**config.mk**
```make
export PLATFORM = ihp-sg13g2
export DESIGN_NAME = bp_row_processor
export DESIGN_NICKNAME = d
export VERILOG_FILES = /design/src/rtl/bp_pkg.sv /design/src/rtl/bp_two_min_tracker.sv /design/src/rtl/bp_row_processor.sv
export SDC_FILE = /design/constraint.sdc
export NUM_CORES = 1
export LEC_CHECK = 0
export ABC_AREA = 1
export BUFFER_PORTS_ARGS = -buffer_cell sg13g2_buf_2
export CAP_MARGIN = 10
export CORE_MARGIN = 24
export CORE_UTILIZATION = 40
export CTS_CLUSTER_SIZE = 8
export DETAILED_ROUTE_END_ITERATION = 7
export GPL_ROUTABILITY_DRIVEN = 0
export PLACE_DENSITY = 0.6
export RECOVER_POWER = 25
export SLEW_MARGIN = 40
export SYNTH_ARGS = -nofsm -noshare
export SYNTH_HDL_FRONTEND = slang
export SYNTH_SLANG_ARGS = --single-unit
```
**constraint.sdc**
```tcl
create_clock -name clk -period 5.4 [get_ports clk]
set_input_delay 0.27 -clock clk [delete_from_list [all_inputs] [get_ports clk]]
set_output_delay 0.27 -clock clk [all_outputs]
set_load 0.05 [all_outputs]
```
**src/rtl/bp_pkg.sv**
```systemverilog
// Shared constants, FSM state type and LLR magnitude helper for the
// belief-propagation check-node datapath.
package bp_pkg;

  localparam int N_COLS = 6;
  localparam int LLR_W  = 8;
  localparam int IDX_W  = 3;
  localparam int MAG_W  = LLR_W - 1;

  localparam logic [MAG_W-1:0] LLR_MAX = {MAG_W{1'b1}};

  typedef enum logic [1:0] {
    IDLE  = 2'd0,
    SCAN  = 2'd1,
    WRITE = 2'd2,
    DONE  = 2'd3
  } state_t;

  // Magnitude of a two's-complement LLR; the most negative code saturates to LLR_MAX
  // so every magnitude fits in LLR_W-1 bits and its negation never overflows.
  function automatic logic [MAG_W-1:0] abs_sat(input logic signed [LLR_W-1:0] x);
    logic signed [LLR_W-1:0] neg;
    neg = -x;
    if (x == {1'b1, {MAG_W{1'b0}}})
      return LLR_MAX;
    else if (x[LLR_W-1])
      return neg[MAG_W-1:0];
    else
      return x[MAG_W-1:0];
  endfunction

endpackage

```
**src/rtl/bp_two_min_tracker.sv**
```systemverilog
// Running two-smallest-magnitude tracker with index of the smallest.
// Outputs already include the sample presented this cycle (when enabled).
module bp_two_min_tracker
  import bp_pkg::*;
(
  input  logic             clk,
  input  logic             rst_n,
  input  logic             clear,
  input  logic             enable,
  input  logic [MAG_W-1:0] value,
  input  logic [IDX_W-1:0] index,
  output logic [MAG_W-1:0] min1,
  output logic [MAG_W-1:0] min2,
  output logic [IDX_W-1:0] idx1
);

  logic [MAG_W-1:0] min1_q;
  logic [MAG_W-1:0] min2_q;
  logic [IDX_W-1:0] idx1_q;

  // Strict less-than keeps the earliest index on ties.
  always_comb begin
    min1 = min1_q;
    min2 = min2_q;
    idx1 = idx1_q;
    if (enable) begin
      if (value < min1_q) begin
        min2 = min1_q;
        min1 = value;
        idx1 = index;
      end else if (value < min2_q) begin
        min2 = value;
      end
    end
  end

  always_ff @(posedge clk or negedge rst_n) begin
    if (!rst_n) begin
      min1_q <= LLR_MAX;
      min2_q <= LLR_MAX;
      idx1_q <= '0;
    end else if (clear) begin
      min1_q <= LLR_MAX;
      min2_q <= LLR_MAX;
      idx1_q <= '0;
    end else begin
      min1_q <= min1;
      min2_q <= min2;
      idx1_q <= idx1;
    end
  end

endmodule

```
**src/rtl/bp_row_processor.sv**
```systemverilog
// Min-sum check-node row processor: scans one row's V2C LLRs, then writes
// the C2V messages back column by column and raises a level done.
module bp_row_processor
  import bp_pkg::*;
(
  input  logic                    clk,
  input  logic                    rst_n,
  input  logic                    start,
  input  logic [N_COLS-1:0]       row_mask,
  output logic [IDX_W-1:0]        col_addr,
  input  logic signed [LLR_W-1:0] v2c_llr,
  output logic                    msg_we,
  output logic [IDX_W-1:0]        msg_addr,
  output logic signed [LLR_W-1:0] msg_data,
  output logic                    busy,
  output logic                    done
);

  function automatic logic signed [LLR_W-1:0] apply_sign(input logic s,
                                                         input logic [MAG_W-1:0] m);
    logic signed [LLR_W-1:0] mx;
    mx = {1'b0, m};
    return s ? -mx : mx;
  endfunction

  state_t              state;
  logic [IDX_W-1:0]    j;
  logic [N_COLS-1:0]   mask_q;
  logic [N_COLS-1:0]   signs_q;
  logic                sgn_q;

  logic                start_acc;
  logic                scan_en;
  logic                last;
  logic                sgn_nxt;
  logic [MAG_W-1:0]    mag;
  logic [MAG_W-1:0]    min1;
  logic [MAG_W-1:0]    min2;
  logic [IDX_W-1:0]    idx1;

  logic                wr_load_p0;
  logic [IDX_W-1:0]    wr_col_p0;
  logic [MAG_W-1:0]    wr_mag_p0;
  logic signed [LLR_W-1:0] wr_data_p0;

  assign start_acc = start && (state == IDLE || state == DONE);
  assign scan_en   = (state == SCAN) && mask_q[j];
  assign last      = (j == IDX_W'(N_COLS - 1));
  assign mag       = abs_sat(v2c_llr);
  assign sgn_nxt   = sgn_q ^ (scan_en & v2c_llr[LLR_W-1]);
  assign col_addr  = j;

  bp_two_min_tracker u_tracker (
    .clk    (clk),
    .rst_n  (rst_n),
    .clear  (start_acc),
    .enable (scan_en),
    .value  (mag),
    .index  (j),
    .min1   (min1),
    .min2   (min2),
    .idx1   (idx1)
  );

  // Message for column wr_col is formed one cycle ahead so that the registered
  // write appears in WRITE cycle j; column 0 is formed on the final SCAN cycle
  // from the tracker's look-through outputs, which already include column N_COLS-1.
  always_comb begin
    wr_load_p0 = ((state == SCAN) && last) || ((state == WRITE) && !last);
    wr_col_p0  = (state == SCAN) ? '0 : j + IDX_W'(1);
    wr_mag_p0  = (wr_col_p0 == idx1) ? min2 : min1;
    wr_data_p0 = apply_sign(sgn_nxt ^ signs_q[wr_col_p0], wr_mag_p0);
  end

  // ---- stage p1: registered FSM and write port ----
  always_ff @(posedge clk or negedge rst_n) begin
    if (!rst_n) begin
      state    <= IDLE;
      j        <= '0;
      mask_q   <= '0;
      signs_q  <= '0;
      sgn_q    <= 1'b0;
      msg_we   <= 1'b0;
      msg_addr <= '0;
      msg_data <= '0;
      busy     <= 1'b0;
      done     <= 1'b0;
    end else begin
      if (wr_load_p0) begin
        msg_we   <= mask_q[wr_col_p0];
        msg_addr <= wr_col_p0;
        msg_data <= wr_data_p0;
      end else begin
        msg_we   <= 1'b0;
      end

      case (state)
        IDLE, DONE: begin
          if (start) begin
            mask_q  <= row_mask;
            signs_q <= '0;
            sgn_q   <= 1'b0;
            j       <= '0;
            state   <= SCAN;
            busy    <= 1'b1;
            done    <= 1'b0;
          end
        end
        SCAN: begin
          sgn_q <= sgn_nxt;
          if (scan_en) signs_q[j] <= v2c_llr[LLR_W-1];
          if (last) begin
            j     <= '0;
            state <= WRITE;
          end else begin
            j <= j + IDX_W'(1);
          end
        end
        WRITE: begin
          if (last) begin
            j     <= '0;
            state <= DONE;
            busy  <= 1'b0;
            done  <= 1'b1;
          end else begin
            j <= j + IDX_W'(1);
          end
        end
        default: state <= IDLE;
      endcase
    end
  end

endmodule
```
==> reports/qor.yml, run 1 <==
status:
  status: "finished, final reports clean"
floorplanning:
  chipHeight_um: 165.7
  io_pins: 34
  design.die.area_sq_mm: 0.02745
  rows: 30
  tap_cells: 0
  initial_core_util_pct: 41.54
  die_x_um: 165.7
  core_area_sq_mm: 0.01334
sta:
  setup_violations: 0
  fin_tns_setup_ps: 0
  max_freq_ghz: 0.3647
  finalHoldViolations: 0
  fin_crit_sh_pct: 50.78
  drv_slew: 0
  drv_fanout: 0
  max_slew_margin_pct: 86.67
  grt_setup_unrepaired: "no"
  setup_slack_ps: 2658
  worst_pin_slew_ps: 334.2
  fin_skew_ps: 6.761
  min_period_ps: 2742
critical_path:
  critPathLaunchType: "primary input"
  cp-end-kind: "register"
  r2r_slack_ps: 2750
  path_class: "in -> reg"
  critical_path_required_ps: 5520
  r2r-start: "col_addr[0]$_DFFE_PN0P_"
  cp_max_fo: 8
  r2r_end: "msg_data[7]$_DFFE_PN0P_"
  reg2reg_depth: 21
  critPathCapture: "msg_data[7]$_DFFE_PN0P_"
  crit_arrival_ps: 2860
  critPathLaunch: "v2c_llr[1]"
global_routing:
  grt_use_metal3_pct: 8.966
  track_usage_pct: 5.579
  grt_start_max_net_pins: 9
  grt.busiest_layer: "Metal2"
  first_global_vias: 2945
  use_metal4_pct: 0
  overflow: 0
  grt_util_metal2_pct: 13.88
  antenna_found_initial: 0
  grt_first_pass_wirelength_mm: 17.99
synthesis:
  yosys_register_bits: 49
  synth_largest_area_cell: "dfrbpq_1"
  yosysTopAreaCellShare_pct: 43.34
  ys_seq_area_share_pct: 43.34
  synth.avg_cell_area_sq_um: 13.28
  syn_nets: 434
  yosys_warnings: 1
  netlist_top_cells_area: "dfrbpq_1 (43%), nand2_1 (9.3%), nor2_1 (6.9%)"
  ys_types: 29
  syn_area_sq_mm: 0.005539
  synth_cells: 417
cells_and_area:
  nets: 488
  final_core_util_pct: 45.14
  diodes: 0
  nFillCells: 842
  final_common_cell: "nand2_1"
  most-common-layout-cells: "nand2_1 (71), inv_1 (65), nor2_1 (53), dfrbpq_1 (49), o21ai_1 (38)"
  final_area_sq_mm: 0.006020
  areaGrowthSynthToFinish_pct: 8.680
  drive_gt1_share_pct: 12.82
flow_run:
  maxCapViolations: 0
routing:
  vias: 2847
  drc_errors: 0
  dr.pass1.iters: 4
  avgViaCountPerCell: 5.981
  wl_per_cell_um: 23.13
  totalWireLength_mm: 11.01
  antenna_left: 0
  dr.first_iter.drc_count: 161
clock_tree:
  htreeDepth: 3
  clk_pin_slew_worst_paths_ps: 50
  clk_latency_ps: 240
  post-cts-setup-buffers: 0
  clockBufferDepth: 2
  clkSinkCount: 49
  cts_made_buffers: 9
  postCtsResizedCells: 0
  cts-hold-fix-buffers: 0
  cts_tree: "done"
  cts_root_buf: "buf_4"
place:
  placed_area_sq_mm: 0.005853
  dp_hpwl_mm: 8.827
  pre_cts_slack_ps: 2468
  numPortBuffers: 33
hold_path:
  worstHoldPathType: "in -> reg"
cells in the mapped netlist:
master,n
nor2b_1,2
nand2_1,71
a22oi_1,11
nor2_2,4
a21oi_2,1
inv_2,4
nand3b_1,2
o21ai_1,38
nand4_1,3
nand3_1,30
and2_1,7
dfrbpq_1,49
buf_1,4
nor3_2,1
nor2_1,53
nand2b_1,5
nand2_2,9
mux2_1,5
inv_1,58
a21o_1,2
nor2b_2,1
xor2_1,4
a221oi_1,3
buf_2,1
xnor2_1,7
a21oi_1,32
buf_8,3
nor3_1,6
buf_4,1
routing by layer:
layer   routed length, um  vias to the layer above
Metal5                  0                        -
Metal4                235                        0
Metal3               4858                       59
Metal2               5914                     1285
Metal1                  -                     1503
cell type report:
class                   instances  area (sq um)  share of cell area [%]
multi-input cells             297          2671                   44.36
flip-flops and latches         49          2400                   39.87
repair buffers                 52         435.5                   7.233
inverters                      62         344.7                   5.726
clock buffers                   9         130.6                   2.170
clock inverters                 7         38.10                  0.6329
cell families (layout without fill, tap and decap cells):
| kind of cell | count (synthesis) | count (layout) | share of synthesized area, % |
|---|---|---|---|
| DFF | 49 | 49 | 43.34 |
| xor gates and xnor gates | 11 | 11 | 2.883 |
| buffers and inverters | 71 | 130 | 8.451 |
| muxes | 5 | 5 | 1.638 |
| AOI/OAI and AO/OA | 87 | 87 | 15.13 |
| and+or+nand+nor | 194 | 194 | 28.56 |
sequential cells by signal (all words and copies together), names as in the netlist:
name	count
mask_q	6
done	1
msg_addr	3
signs_q	6
state	2
sgn_q	1
u_tracker.min1_q	7
busy	1
msg_we	1
col_addr	3
u_tracker.min2_q	7
msg_data	8
u_tracker.idx1_q	3
per-stage QoR:
stage          hold WS, ps  cells
2_1_floorplan        265.8    417
3_3_place_gp         277.2    460
3_5_place_dp         283.7    460
4_1_cts              182.9    476
5_1_grt              179.8    476
6_report             195.6    476
critical path: stages:
cell and delay, ps:
buf_2 70, nor2_2 90, nand3_1 120, nor2b_1 80
nand3_1 280, nand2_2 130, inv_1 80, a22oi_1 120
nand2_2 90, nand3_1 50, nand2_2 90, nand2_2 90
buf_1 190, buf_1 190, inv_1 110, a22oi_1 90
o21ai_1 90, nor2_1 100, nor3_1 80, nor3_2 170
nand4_1 160, nand3_1 70, nand2_1 50
worst min-delay path by stage:
stage | startpoint | slack [ps] | depth (start not counted) | end
4_1_cts | row_mask[2] | 180 | 3 | mask_q[2]$_DFFE_PN0P_
6_report | row_mask[2] | 200 | 3 | mask_q[2]$_DFFE_PN0P_
5_1_grt | row_mask[2] | 180 | 3 | mask_q[2]$_DFFE_PN0P_
3_3_place_gp | msg_data[4]$_DFFE_PN0P_ | 280 | 2 | msg_data[4]$_DFFE_PN0P_
3_5_place_dp | msg_data[4]$_DFFE_PN0P_ | 280 | 2 | msg_data[4]$_DFFE_PN0P_
2_1_floorplan | signs_q[4]$_DFFE_PN0P_ | 270 | 2 | signs_q[4]$_DFFE_PN0P_
Power of run 1 is left out: the tool's default activity adds up to more than one toggle a clock period on the data nets, which glitch-free logic cannot reach.
==> inputs of run 2 (changes only) <==
--- a/config.mk
+++ b/config.mk
@@ -5,7 +5,7 @@
 export SDC_FILE = /design/constraint.sdc
 export NUM_CORES = 1
 export LEC_CHECK = 0
-export ABC_AREA = 1
+export ABC_AREA = 0
 export BUFFER_PORTS_ARGS = -buffer_cell sg13g2_buf_2
 export CAP_MARGIN = 10
 export CORE_MARGIN = 24
@@ -13,7 +13,7 @@
 export CTS_CLUSTER_SIZE = 8
 export DETAILED_ROUTE_END_ITERATION = 7
 export GPL_ROUTABILITY_DRIVEN = 0
-export PLACE_DENSITY = 0.6
+export PLACE_DENSITY = 0.61
 export RECOVER_POWER = 25
 export SLEW_MARGIN = 40
 export SYNTH_ARGS = -nofsm -noshare
==> constraint.sdc (replaced) <==
create_clock -name clk -period 2.2 [get_ports clk]
set_input_delay 0.11 -clock clk [delete_from_list [all_inputs] [get_ports clk]]
set_output_delay 0.11 -clock clk [all_outputs]
set_load 0.05 [all_outputs]
==> run 2 against run 1 <==
  * Clock-buffer cell count is the same
  * Design area grew 52%
  * Die area grew 23%
  * Sequential cell count is the same
  * Critical path depth shrank 6
  * Wire length grew 65%
  * Critical path type is now reg -> reg
  * Synthesized area grew 33%
  * Register-to-register slack lost 2900 ps
  * Non-clock buffer count grew 196
  * Via count grew 68%
  * The flow now finishes with violations (negative setup slack)
  * Worst hold slack lost 130 ps
==> reports/qor.yml, run 2 <==
cells_and_area:
  largest_register: "msg_data"
  final-seq-area_sq_mm: 0.002406  # +0.23%
  nFillCells: 1097  # +30%
  most-common-layout-cells: "buf_1 (186), nor2_1 (58), buf_2 (55), nand2_1 (51), o21ai_1 (51)"
  final_area_sq_mm: 0.009141  # +52%
  multi_input_area_sq_mm: 0.004355  # +63%
  largest_reg_flops: 8  # unchanged
  final_common_cell: "buf_1"
  reg_top3: "msg_data x8, u_tracker.min1_q x7, u_tracker.min2_q x7"
  areaGrowthSynthToFinish_pct: 23.78
  nets: 782  # +60%
  drive_gt1_share_pct: 11.30  # -1.5 points
  diodes: 0  # unchanged
sta:
  drv_fanout: 0  # unchanged
  fin_skew_ps: 5.876  # -0.8847 ps
  fin_crit_sh_pct: 105.0
  min_period_ps: 2309
  max_freq_ghz: 0.4331
  worst_pin_slew_ps: 435.1  # +100.9 ps
  setup_slack_ps: -108.9  # -2767 ps
  setup_violations: 6  # +6
  drv_slew: 0  # unchanged
  grt_setup_unrepaired: "yes"
  max_slew_margin_pct: 82.65  # -4.0 points
  finalHoldViolations: 0  # unchanged
critical_path:
  cpLargestDelayFamily: "simple AND/OR/NAND/NOR gates"
  cp_slowest_cell: "or4_1"
  crit_arrival_ps: 2400  # -460 ps
  cp-end-kind: "register"
  critical_path_required_ps: 2300  # -3220 ps
  crit_top_cell: "buf_2"
  slowest_delay_ps: 260  # -20 ps
  path_cells: "a22oi_1 -> nor2_1 -> nor4_2 -> buf_2 -> a221oi_1 -> or4_1 -> buf_2 -> and3_1 -> a221oi_1 -> buf_2 -> buf_1 -> buf_2 -> a221oi_1 -> nor4_1 -> buf_2 -> nor3_2 -> nor4_2"
  cp_max_fo: 4  # -4
  critPathLaunchType: "register"
  r2r_slack_ps: -110  # -2860 ps
  crit_buf_inv: 6  # +1
  path_class: "reg -> reg"
pwr:
  p_leak_nw: 589.1
  p_per_area_mw_per_mm2: 728.8
  vdd_drop_max_v: 0.01776
  fin_total_pwr_mw: 6.662
synthesis:
  yosys_warnings: 1  # unchanged
  synthFlopType: "dfrbpq_1"
  netlist_top_cells_area: "dfrbpq_1 (33%), o21ai_1 (6.3%), a221oi_1 (6.1%)"
  ys_types: 31  # +6.9%
  yosys_register_bits: 49  # unchanged
  syn_area_sq_mm: 0.007385  # +33%
  synth_commonest_cells: "nor2_1 (58), nand2_1 (53), o21ai_1 (51)"
  synth.most_common_cell: "nor2_1"
  ys_seq_area_share_pct: 32.51  # -11 points
  synth.avg_cell_area_sq_um: 13.40  # +0.89%
  syn_nets: 568  # +31%
  synth_largest_area_cell: "dfrbpq_1"
  synth_cells: 551  # +32%
  yosysTopAreaCellShare_pct: 32.51  # -11 points
status:
  violations: "negative setup slack"
  status: "finished, violations left"
routing:
  vias: 4789  # +68%
  metal2_length_mm: 9.345  # +58%
  dr.first_iter.drc_count: 356  # +120%
  totalWireLength_mm: 18.21  # +65%
  avgViaCountPerCell: 6.219  # +4.0%
  highest_layer: "Metal5"
  dr.pass1.iters: 4  # unchanged
  drc_errors: 0  # unchanged
  wl_per_cell_um: 23.65  # +2.3%
  antenna_left: 0  # unchanged
  wl_metal4_um: 933  # +300%
  wl_metal3_mm: 7.931  # +63%
clock_tree:
  clk_pin_slew_worst_paths_ps: 50  # about the same
  clockBufferDepth: 2  # unchanged
  cts-hold-fix-buffers: 0  # unchanged
  cts_made_buffers: 9  # unchanged
  cts_tree: "done"
  cts_root_buf: "buf_4"
  htreeDepth: 3  # unchanged
  clk_latency_ps: 230  # about the same
  clkSinkCount: 49  # unchanged
floorplanning:
  rows: 35  # +17%
  design.die.area_sq_mm: 0.03381  # +23%
  chipHeight_um: 183.9  # +11%
  io_pins: 34  # unchanged
  tap_cells: 0  # unchanged
  core_area_sq_mm: 0.01797  # +35%
  initial_core_util_pct: 41.09  # -0.45 points
  die_x_um: 183.9  # +11%
hold_path:
  worstHoldPathType: "in -> reg"
place:
  placed_area_sq_mm: 0.008727  # +49%
  numPortBuffers: 33  # unchanged
  dp_hpwl_mm: 14.74  # +67%
global_routing:
  antenna_found_initial: 0  # unchanged
  grt_first_pass_wirelength_mm: 29.47  # +64%
  overflow: 0  # unchanged
  first_global_vias: 4682  # +59%
  grt_start_max_net_pins: 9  # unchanged
  track_usage_pct: 7.350  # +1.8 points
flow_run:
  maxCapViolations: 0  # unchanged
==> run 2: changes by cell type after synthesis, moves of 13 or more <==
| cell | before | now |
|---|---|---|
| a221oi_1 | 3 | 31 |
| nor3_1 | 6 | 29 |
| buf_1 | 4 | 24 |
| inv_1 | 58 | 38 |
| mux2_1 | 5 | 23 |
| nand2_1 | 71 | 53 |
| and3_1 | 0 | 13 |
| o21ai_1 | 38 | 51 |
==> run 2: path summary, 6_finish.rpt <==
path,cells after the start,to,from
setup reg to reg,17,msg_data[6]$_DFFE_PN0P_,u_tracker.min1_q[2]$_DFF_PN1_
min in group asynchronous,1,msg_data[2]$_DFFE_PN0P_,rst_n
max in group asynchronous,3,u_tracker.idx1_q[2]$_DFF_PN0_,rst_n
hold / removal,2,mask_q[3]$_DFFE_PN0P_,row_mask[3]
setup / recovery,17,msg_data[6]$_DFFE_PN0P_,u_tracker.min1_q[2]$_DFF_PN1_
hold reg to reg,2,msg_data[3]$_DFFE_PN0P_,msg_data[3]$_DFFE_PN0P_
==> run 2: worst register-to-register path, stage delays in order (launching register included) <==
cell      delay (ps)
dfrbpq_2         210
a22oi_1          110
nor2_1            60
nor4_2           150
buf_2            120
a221oi_1          70
or4_1            260
buf_2            100
and3_1            70
a221oi_1          90
buf_2            120
buf_1             90
buf_2            100
a221oi_1          90
nor4_1           220
buf_2            140
nor3_2            40
nor4_2           140
==> run 2: metrics by stage <==
step | util [%] | std cells | setup slack, ps | TNS, ps | hold slack, ps
global route | 50.86 | 770 | -301.9 | -1885 | 51.77
detailed placement | 48.56 | 735 | -350.2 | -2479 | 283.8
global placement | 48.56 | 735 | -310.2 | -2175 | 275.1
finish | 50.86 | 770 | -108.9 | -398.1 | 69.60
CTS | 50.38 | 763 | -55.36 | -256.8 | 58.71
floorplan | - | 551 | -329.7 | -1459 | 207.0
==> run 2: layout make-up <==
type / count / area share (%)
clock buffer: 9 / 1.429
clock inverter: 7 / 0.4168
inverter: 38 / 2.263
multi-input combinational: 419 / 47.64
sequential: 49 / 26.32
timing repair buffer: 248 / 21.93
==> run 2: repair_timing <==
action                                  CTS  global route
endpoints found under the setup margin    8             8
pin swaps                                15            13
setup buffers                            12             7
resized for setup                        12             7
==> run 2: cell families after synthesis <==
logic type / count (synthesis) / share of synthesized area [%]
XOR/XNOR: 9 / 1.769
flip-flops: 49 / 32.51
multiplexers: 23 / 5.652
buffers and inverters: 83 / 8.994
AND/OR/NAND/NOR: 241 / 29.66
AO/OA/AOI/OAI: 146 / 21.42
==> run 2: power breakdown <==
group / switching, mW / internal [mW]
combinational: 2.33 / 2.00
sequential: 0.189 / 1.77
clock: 0.216 / 0.161
==> run 2: routing by layer <==
metal	vias up	GRT usage, %
Metal1	2436	-
Metal2	2196	18.67
Metal3	155	11.43
Metal4	2	0.1200
Metal5	-	0
No activity file was read; power rests on OpenSTA's default activity.
==> inputs of run 3 (changes only) <==
--- a/config.mk
+++ b/config.mk
@@ -8,6 +8,7 @@
 export ABC_AREA = 0
 export BUFFER_PORTS_ARGS = -buffer_cell sg13g2_buf_2
 export CAP_MARGIN = 10
+export CORE_ASPECT_RATIO = 1.5
 export CORE_MARGIN = 24
 export CORE_UTILIZATION = 40
 export CTS_CLUSTER_SIZE = 8
==> run 3 against run 2 <==
  * The run still ends with negative setup slack unresolved
  * Largest cell class unchanged
  * Via count up 7.3%
  * Design area rose by 5.9%
  * Die area increased by 0.79%
  * Worst hold slack gained 50 ps
  * Fmax decreased by 1.6%
  * Critical endpoint unchanged
  * Critical path type is now in -> reg
  * Total power up 6.4%
  * First-iteration DRC count increased by 13%
==> reports/qor.yml, run 3 (synthesized netlist as in run 2, its figures left out) <==
sta:
  fin_crit_sh_pct: 106.7  # +1.7 points
  drv_fanout: 0  # unchanged
  setup_slack_ps: -146.9  # -37.96 ps
  setup_violations: 6  # unchanged
  max_freq_ghz: 0.4261  # -1.6%
  drv_slew: 0  # unchanged
  fin_skew_ps: 4.912  # -0.9635 ps
  grt_setup_unrepaired: "yes"
  max_slew_margin_pct: 84.41  # +1.8 points
  finalHoldViolations: 0  # unchanged
  min_period_ps: 2347  # +37.96 ps
  worst_pin_slew_ps: 391.0  # -44.10 ps
critical_path:
  r2r_end: "msg_data[6]$_DFFE_PN0P_"
  crit_top_cell: "buf_1"
  r2r_slack_ps: -100  # about the same
  critical_path_required_ps: 2250  # -50 ps
  cp-end-kind: "register"
  cp_slowest_cell: "a221oi_1"
  slowest_delay_ps: 160  # -100 ps
  r2r-start: "col_addr[0]$_DFFE_PN0P_"
  critPathLaunch: "v2c_llr[1]"
  critPathCapture: "msg_data[6]$_DFFE_PN0P_"
  crit_arrival_ps: 2390  # about the same
  critPathLaunchType: "primary input"
  reg2reg_depth: 15  # -2
  path_class: "in -> reg"
  cp_max_fo: 5  # +1
global_routing:
  grt_first_pass_wirelength_mm: 30.47  # +3.4%
  antenna_found_initial: 0  # unchanged
  track_usage_pct: 7.705  # +0.36 points
  grt_start_max_net_pins: 9  # unchanged
  overflow: 0  # unchanged
  first_global_vias: 4803  # +2.6%
routing:
  wl_per_cell_um: 24.16  # +2.2%
  dr.first_iter.drc_count: 403  # +13%
  antenna_left: 0  # unchanged
  avgViaCountPerCell: 6.368  # +2.4%
  metal2_length_mm: 10.83  # +16%
  highest_layer: "Metal4"
  drc_errors: 0  # unchanged
  totalWireLength_mm: 19.50  # +7.1%
  wl_metal4_mm: 1.793  # +92%
  vias: 5139  # +7.3%
  dr.pass1.iters: 5  # +1
  wl_metal3_mm: 6.875  # -13%
cells_and_area:
  diodes: 0  # unchanged
  final_core_util_pct: 53.70  # +2.8 points
  reg_top3: "msg_data x8, u_tracker.min1_q x7, u_tracker.min2_q x7"
  nets: 819  # +4.7%
  largest_reg_flops: 8  # unchanged
  nFillCells: 1099  # +0.18%
  drive_gt1_share_pct: 14.13  # +2.8 points
  areaGrowthSynthToFinish_pct: 31.06
  largest_register: "msg_data"
  most-common-layout-cells: "buf_1 (206), buf_2 (65), nor2_1 (57), o21ai_1 (51), nand2_1 (49)"
  final_common_cell: "buf_1"
clock_tree:
  clk_pin_slew_worst_paths_ps: 30  # -20 ps
  cts_tree: "done"
  cts-hold-fix-buffers: 0  # unchanged
  clk_latency_ps: 180  # -50 ps
  clkSinkCount: 49  # unchanged
  cts_made_buffers: 9  # unchanged
  cts_root_buf: "buf_8"
  htreeDepth: 3  # unchanged
  clockBufferDepth: 2  # unchanged
floorplanning:
  design.die.area_sq_mm: 0.03408  # +0.79%
  chipHeight_um: 214.4  # +17%
  initial_core_util_pct: 40.97  # -0.12 points
  die_x_um: 158.9  # -14%
  tap_cells: 0  # unchanged
  io_pins: 34  # unchanged
  core_area_sq_mm: 0.01802  # +0.28%
  rows: 43  # +23%
flow_run:
  maxCapViolations: 0  # unchanged
pwr:
  vdd_drop_max_v: 0.01128  # -36%
  p_per_area_mw_per_mm2: 732.3  # +0.48%
  p_leak_nw: 563.9  # -4.3%
hold_path:
  worstHoldPathType: "in -> reg"
place:
  dp_hpwl_mm: 15.68  # +6.3%
  numPortBuffers: 33  # unchanged
  pre_cts_slack_ps: -351.0  # -0.8990 ps
status:
  violations: "negative setup slack"
  status: "finished, violations left"
## run 3: worst min path at each step
stage / start / to / slack, ps / depth (start not counted)
detailed placement: msg_addr[1]$_DFFE_PN0P_ / msg_addr[1]$_DFFE_PN0P_ / 280 / 2
finish: row_mask[2] / mask_q[2]$_DFFE_PN0P_ / 120 / 2
floorplan: rst_n / busy$_DFFE_PN0P_ / 210 / 0
global route: row_mask[2] / mask_q[2]$_DFFE_PN0P_ / 100 / 2
global placement: msg_addr[1]$_DFFE_PN0P_ / msg_addr[1]$_DFFE_PN0P_ / 280 / 2
CTS: row_mask[2] / mask_q[2]$_DFFE_PN0P_ / 100 / 2
## run 3: worst max-delay path, delay by kind of cell
kind | cells | cell delay, ps
buf+inv | 17 | 1370
simple gates | 5 | 510
compound gates | 3 | 400
## run 3: area by class of cell
type	count	area (sq um)	share of cell area (%)
multi-input combinational	419	4393	45.39
timing repair buffer	285	2422	25.03
sequential	49	2406	24.86
clock buffer	9	212.3	2.193
inverter	38	206.8	2.137
clock inverter	7	38.10	0.3937
## run 3: timing repair
| action | CTS | global route |
|---|---|---|
| setup buffers | 34 | 7 |
| resized for setup | 30 | 13 |
| pin swaps | 35 | 26 |
| endpoints found under the setup margin | 7 | 9 |
| gates cloned | 0 | 0 |
## run 3: where the power goes
group          internal [mW]  total [mW]  switching, mW
sequential              1.77        1.95          0.179
clock                  0.311       0.544          0.233
combinational           2.09        4.59           2.50
total                   4.17        7.09           2.91
## run 3: layer usage
metal,vias to the layer above,GRT usage [%]
Metal4,0,0.4707
Metal2,2329,22.90
Metal3,291,9.322
Metal5,-,0
Metal1,2519,-
## run 3: per-stage QoR
stage / TNS [ps] / power [mW] / hold WS [ps] / std cells / cell area (sq um)
2_1_floorplan: -1459 / 4.559 / 207.0 / 551 / 7385
3_3_place_gp: -1855 / 6.057 / 280.1 / 752 / 8903
3_5_place_dp: -2147 / 6.150 / 283.2 / 752 / 8903
4_1_cts: -132.4 / 6.963 / 104.8 / 802 / 9544
5_1_grt: -1569 / 7.563 / 100.5 / 807 / 9678
6_report: -511.6 / 7.087 / 119.3 / 807 / 9678
